--- src/rtl/alu_pkg.sv ---
// Shared types for the ALU issue block: opcodes, issue FSM states and the flag bundle.
package alu_pkg;

    typedef enum logic [2:0] {
        OP_ADD = 3'b000,
        OP_SUB = 3'b001,
        OP_MUL = 3'b010,
        OP_DIV = 3'b011
    } opcode_t;

    typedef enum logic [1:0] {
        ST_IDLE = 2'd0,
        ST_EXEC = 2'd1,
        ST_RESP = 2'd2
    } state_t;

    // Bit order gives {N,Z,C,V} when the struct is used as a 4-bit vector.
    typedef struct packed {
        logic n;
        logic z;
        logic c;
        logic v;
    } flags_t;

endpackage

--- src/rtl/alu_issue.sv ---
// Initiator side of the ALU operand/result interface: one operation in flight at a time.
// Optional ALU_DIV0_TRAP_EN: reject DIV with a zero divisor on the error path instead of issuing it.
module alu_issue
    import alu_pkg::*;
#(
    parameter int WIDTH = 64
) (
    input  logic             clk,
    input  logic             reset,
    input  logic             req_valid,
    output logic             req_ready,
    input  logic [2:0]       req_opcode,
    input  logic [WIDTH-1:0] req_a,
    input  logic [WIDTH-1:0] req_b,
    output logic [WIDTH-1:0] alu_a,
    output logic [WIDTH-1:0] alu_b,
    output logic [2:0]       alu_opcode,
    input  logic [WIDTH-1:0] alu_c,
    input  logic             alu_fz,
    input  logic             alu_fc,
    input  logic             alu_fn,
    input  logic             alu_fv,
    output logic             resp_valid,
    input  logic             resp_ready,
    output logic [WIDTH-1:0] resp_data,
    output logic [3:0]       resp_flags,
    output logic             resp_err,
    output logic [3:0]       flags_q
);

    state_t           state_reg;
    logic [WIDTH-1:0] alu_a_reg;
    logic [WIDTH-1:0] alu_b_reg;
    logic [2:0]       alu_opcode_reg;
    logic [WIDTH-1:0] resp_data_reg;
    flags_t           resp_flags_reg;
    logic             resp_err_reg;
    logic             resp_valid_reg;
    flags_t           flags_q_reg;
    flags_t           alu_flags;
    logic             req_reject;

    assign alu_flags = '{n: alu_fn, z: alu_fz, c: alu_fc, v: alu_fv};

    always_comb begin
        req_reject = req_opcode[2];
`ifdef ALU_DIV0_TRAP_EN
        if (req_opcode == 3'(OP_DIV) && req_b == '0) begin
            req_reject = 1'b1;
        end
`endif
    end

    always_ff @(posedge clk) begin
        if (reset) begin
            state_reg      <= ST_IDLE;
            alu_a_reg      <= '0;
            alu_b_reg      <= '0;
            alu_opcode_reg <= '0;
            resp_data_reg  <= '0;
            resp_flags_reg <= '0;
            resp_err_reg   <= 1'b0;
            resp_valid_reg <= 1'b0;
            flags_q_reg    <= '0;
        end else begin
            case (state_reg)
                ST_IDLE: begin
                    if (req_valid) begin
                        alu_a_reg      <= req_a;
                        alu_b_reg      <= req_b;
                        alu_opcode_reg <= req_opcode;
                        if (req_reject) begin
                            // Rejected requests skip EXEC; the response is ready next cycle.
                            resp_err_reg   <= 1'b1;
                            resp_data_reg  <= '0;
                            resp_flags_reg <= '0;
                            resp_valid_reg <= 1'b1;
                            state_reg      <= ST_RESP;
                        end else begin
                            state_reg      <= ST_EXEC;
                        end
                    end
                end
                ST_EXEC: begin
                    resp_data_reg  <= alu_c;
                    resp_flags_reg <= alu_flags;
                    resp_err_reg   <= 1'b0;
                    flags_q_reg    <= alu_flags;
                    resp_valid_reg <= 1'b1;
                    state_reg      <= ST_RESP;
                end
                ST_RESP: begin
                    if (resp_ready) begin
                        resp_valid_reg <= 1'b0;
                        state_reg      <= ST_IDLE;
                    end
                end
                default: begin
                    resp_valid_reg <= 1'b0;
                    state_reg      <= ST_IDLE;
                end
            endcase
        end
    end

    // Ready only in IDLE, and forced low while reset is asserted.
    assign req_ready  = (state_reg == ST_IDLE) && !reset;
    assign alu_a      = alu_a_reg;
    assign alu_b      = alu_b_reg;
    assign alu_opcode = alu_opcode_reg;
    assign resp_valid = resp_valid_reg;
    assign resp_data  = resp_data_reg;
    assign resp_flags = resp_flags_reg;
    assign resp_err   = resp_err_reg;
    assign flags_q    = flags_q_reg;

endmodule

--- config.mk ---
export PLATFORM = ihp-sg13g2
export DESIGN_NAME = alu_issue
export DESIGN_NICKNAME = d
export VERILOG_FILES = /design/src/rtl/alu_pkg.sv /design/src/rtl/alu_issue.sv
export SDC_FILE = /design/constraint.sdc
export NUM_CORES = 1
export LEC_CHECK = 0
export BUFFER_PORTS_ARGS = -buffer_cell sg13g2_buf_1
export CAP_MARGIN = 25
export CORE_UTILIZATION = 55
export CTS_CLUSTER_SIZE = 6
export DETAILED_ROUTE_END_ITERATION = 8
export HOLD_SLACK_MARGIN = 0.06
export PLACE_DENSITY = 0.86
export SYNTH_ARGS = -nofsm -noshare
export SYNTH_HDL_FRONTEND = slang
export SYNTH_SLANG_ARGS = --single-unit
--- constraint.sdc ---
create_clock -name clk -period 2.5 [get_ports clk]
set_input_delay 0.75 -clock clk [delete_from_list [all_inputs] [get_ports clk]]
set_output_delay 0.75 -clock clk [all_outputs]
set_load 0.005 [all_outputs]
* Word-level counts from Yosys, hierarchy flattened
Index checks and enable logic that the tools add are counted.
** Cells by class
- Equality and inequality tests :: 5
- Mux-type cells :: 15
- Reductions and logical operators :: 8
** Operators with widths (number)
- $mux 64 :: 2
- $pmux 64 s2 :: 1
- $mux 4 :: 2
- $pmux 4 s2 :: 1
- $mux 2 :: 3
- $ne 2x2->1 const B :: 3
- $pmux 2 s3 :: 1
- $reduce_and 3->1 :: 2
- $reduce_and 2->1 :: 2
- $mux 1 :: 3
- $pmux 1 s3 :: 1
- $eq 2x1->1 const B :: 1
- $eq 2x2->1 const B :: 1
- $logic_not 2->1 :: 1
- $pmux 1 s2 :: 1
- $reduce_bool 2->1 :: 1
- $logic_and 1x1->1 :: 1
- $logic_not 1->1 :: 1
** Storage, ports and cells
- Flip-flop bits (word level) :: 207
- Input port bits :: 203
- Output and inout bits :: 206
- Word-level logic and storage cells :: 43

* Longest topological paths before layout
Gate-level depths: netlist of run 1.
- Depth after elaboration :: 3
- Depth in mapped cells :: 7
- Gate-level depth less buffers :: 3

* Worst setup path after synthesis of run 1
OpenSTA, ideal clock, no wires.
- Kind :: input to output
- From :: input port reset
- To :: output port req_ready
- Data arrival time :: 1.033 ns
- Required time :: 1.750 ns
- Path slack :: 0.717 ns
- Cell stages on the path :: 3
- Buffers on the path :: 2
- Path through :: buf_16 -> buf_2 -> nor3_1
** Between the ends
- Word-level cells in the longest chain between the ends :: 2
** Ends and longest elaborated chain
- from (decl) :: RTL line alu_issue.sv:9 : input logic reset,
- $logic_not 1->1 :: RTL line alu_issue.sv:107 : assign req_ready = (state_reg == ST_IDLE) && !reset;
- $logic_and 1x1->1 :: RTL line alu_issue.sv:107
- to (decl) :: RTL line alu_issue.sv:11 : output logic req_ready,
Every way passes these cells.

* Final worst setup path of run 1
Same ends and word-level chain as after synthesis.

==> load_flow_metrics.sql, run 1 <==
INSERT INTO impl_metrics (metric_group, metric, value, unit) VALUES
('run_status', 'run_status', 'completed', ''),
('setup_path', 'critical_path.startpoint_type', 'input port', ''),
('synth', 'area_share_of_the_largest_cell_type_after_synthesis', '0.5542', ''),
('pwr', 'sequentialPowerShare', '0.521', ''),
('route', 'drt.antenna.violating_nets', '0', ''),
('global_route', 'grt_first_pass_wirelength', '62520', 'µm'),
('synth', 'seq_area_frac_synth', '0.5542', ''),
('min_path', 'min-delay-path-class', 'flop to flop', ''),
('floorplanning', 'die-area', '47260', 'µm²'),
('placement', 'post-place-ws', '416.4', 'ps'),
('timing', 'timing.max_slew.rel_slack', '0.8975', ''),
('pwr', 'switchingPower', '1.480', 'mW'),
('cts', 'htree_num_levels', '3', ''),
('floorplanning', 'fp-row-count', '47', ''),
('synth', 'yosys-top-cells-area', 'dfrbpq_1 55%, nor2b_1 13%, mux2_1 13%, a21o_1 4.8%, buf_16 3.5%', ''),
('floorplanning', 'die_height', '217.4', 'µm'),
('timing', 'final-max-slew-violation-count', '0', ''),
('cts', 'cts-hold-fix-buffers', '0', ''),
('floorplanning', 'tapcell.inserted', '0', ''),
('route', 'routed_wire_length_per_instance', '25.83', 'µm'),
('setup_path', 'critical_path_required', '1750', 'ps'),
('timing', 'worst_pin_slew', '257.1', 'ps'),
('floorplanning', 'die-width', '217.4', 'µm'),
('cts', 'clockRootBuffer', 'buf_8', ''),
('layout', 'share_of_final_layout_standard_cells_stronger_than_drive_strength_1', '0.03920', ''),
('route', 'wirelength', '41510', 'µm'),
('synth', 'postSynthAreaPerCell', '20.17', 'µm²'),
('timing', 'finalSetupViolCount', '0', ''),
('pwr', 'combinationalPowerShare', '0.076', ''),
('global_route', 'first_global_vias', '8604', ''),
('cts', 'post_cts.resized_instances', '0', ''),
('synth', 'synth.cells.most_frequent', '263 x nor2b_1, 207 x dfrbpq_1, 131 x mux2_1', ''),
('floorplanning', 'starting_utilization_of_the_core_area', '0.5662', ''),
('route', 'route.vias.total', '7960', ''),
('route', 'drt_via_density', '4.953', ''),
('cts', 'cts_post_setup_buffers_inserted', '0', ''),
('job', 'drv_cap', '0', ''),
('synth', 'syn-cell-area', '18300', 'µm²'),
('synth', 'synth_top_flop_cell', 'dfrbpq_1', ''),
('cts', 'clk_latency', '290', 'ps'),
('cts', 'clock_tree.buffer_depth', '3', ''),
('timing', 'finalSetupTns', '0', 'ps'),
('timing', 'hold_violations', '0', ''),
('layout', 'multi_input_comb_area', '6496', 'µm²'),
('cts', 'path_clk_slew', '20', 'ps'),
('pwr', 'vdd_ir_drop_max', '5.905', 'mV'),
('synth', 'yosys.cell_count.top_type', 'nor2b_1', ''),
('floorplanning', 'i_o_pin_count', '409', ''),
('timing', 'drv_fanout', '0', ''),
('setup_path', 'critPathKind', 'input port to output pin', ''),
('placement', 'place.port_buffers', '408', ''),
('global_route', 'antenna_violations_before_repair', '0', ''),
('synth', 'synth.ff_latch_count', '207', ''),
('timing', 'worst_hold_slack', '295.6', 'ps'),
('route', 'drtIter0Drc', '316', ''),
('synth', 'synth_cell_types', '24', ''),
('timing', 'worst_clock_skew', '6.422', 'ps'),
('cts', 'tritoncts.num_buffers', '44', ''),
('pwr', 'power.clock.fraction', '0.402', ''),
('layout', 'antenna_cells', '0', ''),
('timing', 'postLayoutSetupSlackWorst', '550.0', 'ps'),
('pwr', 'cellInternalPower', '7.698', 'mW'),
('layout', 'synthToLayoutAreaGrowth', '33.11', '%'),
('global_route', 'pin_count_of_the_biggest_net_entering_global_routing', '9', ''),
('pwr', 'p_leak', '681.3', 'nW'),
('layout', 'nets', '1806', ''),
('route', 'drt_first_pass_iters', '4', ''),
('route', 'drcViolationCount', '0', ''),
('timing', 'highest_achievable_clock_rate', '512.8', 'MHz'),
('setup_path', 'critical_path_maximum_fanout', '6', ''),
('global_route', 'total_grt_overflow', '0', '');
## per-stage QoR
stage	utilization	total power, mW	instances	instance area [µm²]
final	0.7536	9.179	1607	24360
after global routing	0.7536	9.408	1607	24360
after CTS	0.7536	9.195	1607	24360
after detailed placement	0.6902	5.505	1557	22310
after global placement	0.6902	5.486	1557	22310
after floorplan	-	5.315	1113	19790
## per-layer routing
metal,GRT usage,vias to the layer above,wire [µm]
Metal1,-,4297,-
Metal5,0,-,0
Metal3,0.1940,140,19570
Metal4,0.0007442,0,802
Metal2,0.2716,3523,21140
## logic make-up (layout without fill, tap and decap cells)
kind of cell / count (synthesis) / after routing / synth area share
AND/OR/NAND/NOR: 348 / 348 / 0.1721
flip-flops: 207 / 207 / 0.5542
buffers and inverters: 142 / 636 / 0.09043
multiplexers: 131 / 131 / 0.1299
AO/OA/AOI/OAI: 78 / 78 / 0.05295
other: 1 / 207 / 0.0003966
## worst max-delay path, cell delays in order
cell and delay [ps]:
buf_1 140, nor3_1 160, buf_1 140
## path summary, 6_finish.rpt
kind / cells after the start / slack (ps) / from / end
setup reg to reg: 6 / 1070 / state_reg[0] / resp_data[44]
hold reg to reg: 2 / 300 / flags_q[0] / flags_q[0]
hold / removal: 2 / 300 / flags_q[0] / flags_q[0]
setup / recovery: 3 / 550 / reset / req_ready
## layout by cell type (no fill, tap or decap)
cell	count
a21oi_1	6
tiehi	207
buf_2	6
or3_2	1
buf_1	506
dfrbpq_1	207
a21oi_2	1
buf_8	11
and2_1	1
nand2b_1	1
buf_4	2
inv_2	1
nor2b_1	263
a21o_1	69
mux2_1	131
nand2_1	10
buf_16	40
nor2_1	1
o21ai_1	1
a221oi_1	1
nand3_1	1
nor3_2	1
nor3_1	69
inv_1	70
## area by class of cell
class,instances,area share
Sequential cell,207,0.4163
Multi-Input combinational cell,557,0.2667
Timing Repair Buffer,515,0.1552
Clock buffer,50,0.08418
Tie cell,207,0.06168
Inverter,71,0.01594
## power groups by stage
stage	Clock (mW)	Combinational (mW)	Sequential, mW
3_5_place_dp	0	0.687	4.82
5_1_grt	3.85	0.764	4.80
2_1_floorplan	0	0.517	4.80
3_3_place_gp	0	0.672	4.81
6_report	3.69	0.699	4.79
4_1_cts	3.71	0.695	4.79
(Power assumes the default switching activity.)
==> run 2, diff against run 1 <==
--- a/config.mk
+++ b/config.mk
@@ -7,11 +7,11 @@
 export LEC_CHECK = 0
 export BUFFER_PORTS_ARGS = -buffer_cell sg13g2_buf_1
 export CAP_MARGIN = 25
-export CORE_UTILIZATION = 55
+export CORE_UTILIZATION = 46
 export CTS_CLUSTER_SIZE = 6
 export DETAILED_ROUTE_END_ITERATION = 8
 export HOLD_SLACK_MARGIN = 0.06
-export PLACE_DENSITY = 0.86
+export PLACE_DENSITY = 0.76
 export SYNTH_ARGS = -nofsm -noshare
 export SYNTH_HDL_FRONTEND = slang
 export SYNTH_SLANG_ARGS = --single-unit
==> constraint.sdc (replaced) <==
create_clock -name clk -period 1.6 [get_ports clk]
set_input_delay 0.48 -clock clk [delete_from_list [all_inputs] [get_ports clk]]
set_output_delay 0.48 -clock clk [all_outputs]
set_load 0.005 [all_outputs]
==> run 2 against run 1 <==
Against the previous run: critical path depth unchanged; combinational power up 65%; highest routed layer unchanged; clock power up 57%; via count fell by 1.6%; utilization shrank 12 points.
==> load_flow_metrics.sql, run 2 (synthesis gave the netlist of run 1 again) <==
INSERT INTO impl_metrics (metric_group, metric, value, unit) VALUES
('timing', 'layout_min_cycle_time', '1381', 'ps'),
('cts', 'post_cts.resized_instances', '0', ''),
('layout', 'final_cell_mix', '474 x buf_1, 263 x nor2b_1, 207 x dfrbpq_1, 207 x tiehi, 131 x mux2_1', ''),
('timing', 'finalSetupTns', '0', 'ps'),
('layout', 'mostFrequentLayoutCell', 'buf_1', ''),
('pwr', 'power', '14.41', 'mW'),
('global_route', 'grtUsageTotal', '0.09768', ''),
('setup_path', 'critical_path_arrival', '900', 'ps'),
('cts', 'cts-hold-fix-buffers', '0', ''),
('setup_path', 'setup.reg_to_reg.worst_slack', '420', 'ps'),
('global_route', 'grt_first_pass_wirelength', '62180', 'µm'),
('route', 'drt.antenna.violating_nets', '0', ''),
('layout', 'fillers', '1924', ''),
('setup_path', 'r2r_cells', '5', ''),
('floorplanning', 'die-area', '54960', 'µm²'),
('layout', 'multi_input_comb_area', '6496', 'µm²'),
('cts', 'clk_latency', '300', 'ps'),
('setup_path', 'critical_path.startpoint_type', 'input port', ''),
('timing', 'worst_clock_skew', '4.917', 'ps'),
('route', 'drt_via_density', '4.847', ''),
('cts', 'htree_num_levels', '3', ''),
('layout', 'share_of_final_layout_standard_cells_stronger_than_drive_strength_1', '0.06436', ''),
('route', 'drt_first_pass_iters', '4', ''),
('cts', 'cts_post_setup_buffers_inserted', '0', ''),
('pwr', 'vdd_ir_drop_max', '9.341', 'mV'),
('layout', 'area.sequential', '10140', 'µm²'),
('floorplanning', 'i_o_pin_count', '409', ''),
('cts', 'clock_tree.buffer_depth', '3', ''),
('layout', 'synthToLayoutAreaGrowth', '35.10', '%'),
('route', 'wirelength', '41770', 'µm'),
('run_status', 'run_status', 'completed', ''),
('timing', 'worst_pin_slew', '235.2', 'ps'),
('min_path', 'holdPathStages', '1', ''),
('route', 'maxUsedRoutingLayer', 'Metal4', ''),
('global_route', 'pin_count_of_the_biggest_net_entering_global_routing', '9', ''),
('cts', 'clockRootBuffer', 'buf_8', ''),
('pwr', 'p_leak', '1063', 'nW'),
('timing', 'final-max-slew-violation-count', '0', ''),
('floorplanning', 'core_area', '39060', 'µm²'),
('floorplanning', 'starting_utilization_of_the_core_area', '0.4685', ''),
('placement', 'place.port_buffers', '408', ''),
('min_path', 'hp-start', 'resp_data[16]', ''),
('placement', 'detailedPlacementHpwl', '34800', 'µm'),
('min_path', 'hold-path-endpoint', 'resp_data[16]', ''),
('setup_path', 'critical_path_maximum_fanout', '6', ''),
('cts', 'clock_sink_total', '207', ''),
('setup_path', 'critPathKind', 'input port to output pin', ''),
('setup_path', 'critical_path_required', '1120', 'ps'),
('timing', 'post-route-period-util', '0.8629', ''),
('job', 'drv_cap', '0', ''),
('cts', 'tritoncts.num_buffers', '44', ''),
('timing', 'grt_setup_unrepaired', 'false', ''),
('route', 'metal4_length', '663', 'µm'),
('cts', 'path_clk_slew', '20', 'ps'),
('floorplanning', 'fp-row-count', '52', ''),
('timing', 'hold_violations', '0', ''),
('setup_path', 'regToRegEndpoint', 'resp_data[43]', ''),
('route', 'drcViolationCount', '0', ''),
('global_route', 'first_global_vias', '8582', ''),
('placement', 'dpl_cell_area', '22670', 'µm²'),
('setup_path', 'critPathCaptureType', 'output pin', ''),
('timing', 'timing.max_slew.rel_slack', '0.9062', ''),
('placement', 'routability_congestion', '0.6014', ''),
('pwr', 'power_density', '582.8', 'nW/µm²'),
('min_path', 'min-delay-path-class', 'flop to flop', ''),
('floorplanning', 'tapcell.inserted', '0', ''),
('layout', 'finish.utilization', '0.6329', ''),
('setup_path', 'r2r-start', 'state_reg[0]', ''),
('route', 'routed_wire_length_per_instance', '25.85', 'µm'),
('route', 'metal3_wirelength', '19890', 'µm'),
('route', 'drtIter0Drc', '383', ''),
('global_route', 'total_grt_overflow', '0', ''),
('layout', 'postLayoutCellArea', '24720', 'µm²'),
('layout', 'antenna_cells', '0', ''),
('route', 'wirelength_metal2', '21220', 'µm'),
('route', 'route.vias.total', '7833', ''),
('floorplanning', 'die_height', '234.4', 'µm'),
('timing', 'highest_achievable_clock_rate', '724.3', 'MHz'),
('floorplanning', 'die-width', '234.4', 'µm'),
('global_route', 'antenna_violations_before_repair', '0', ''),
('timing', 'finalSetupViolCount', '0', ''),
('cts', 'tritoncts', 'done', ''),
('timing', 'drv_fanout', '0', ''),
('layout', 'nets', '1815', '');
[run 2: cell types whose count changed in the layout (fill, tap and decap cells not counted), sizes merged]
cell,delta
buf,+9
[run 2: routing by layer]
metal / vias up / GRT usage
Metal3: 69 / 0.1682
Metal5: - / 0
Metal4: 0 / 0.001744
Metal1: 4313 / -
Metal2: 3451 / 0.2260
[run 2: power by group]
group | internal, mW | switching, mW
Clock | 4.07 | 1.71
Combinational | 0.639 | 0.508
Sequential | 7.37 | 0.105
Total | 12.1 | 2.33
[run 2: critical path, cell delays in order]
cell and delay [ps]:
buf_1 110, nor3_1 160, buf_1 150
[run 2: through the flow]
stage,instances,worst slack [ps],hold slack (ps)
floorplan,1113,356.5,283.1
global placement,1566,145.3,285.2
detailed placement,1566,127.3,299.7
CTS,1616,196.1,306.0
global route,1616,121.6,310.2
finish,1616,219.4,304.0
[run 2: final cells by class]
class	count	share of cell area
tie	207	0.06077
clock buffer	50	0.08294
sequential	207	0.4102
multi-input combinational	557	0.2628
timing repair buffer	524	0.1676
inverter	71	0.01571
[run 2: worst max path at each step]
stage | startpoint | endpoint | slack, ps | depth (start not counted)
after floorplan | reset | req_ready | 360 | 3
after global placement | req_valid | alu_a[28] | 150 | 7
after detailed placement | reset | alu_a[23] | 130 | 7
after CTS | reset | req_ready | 200 | 3
after global routing | state_reg[0] | req_ready | 120 | 2
final | reset | req_ready | 220 | 3
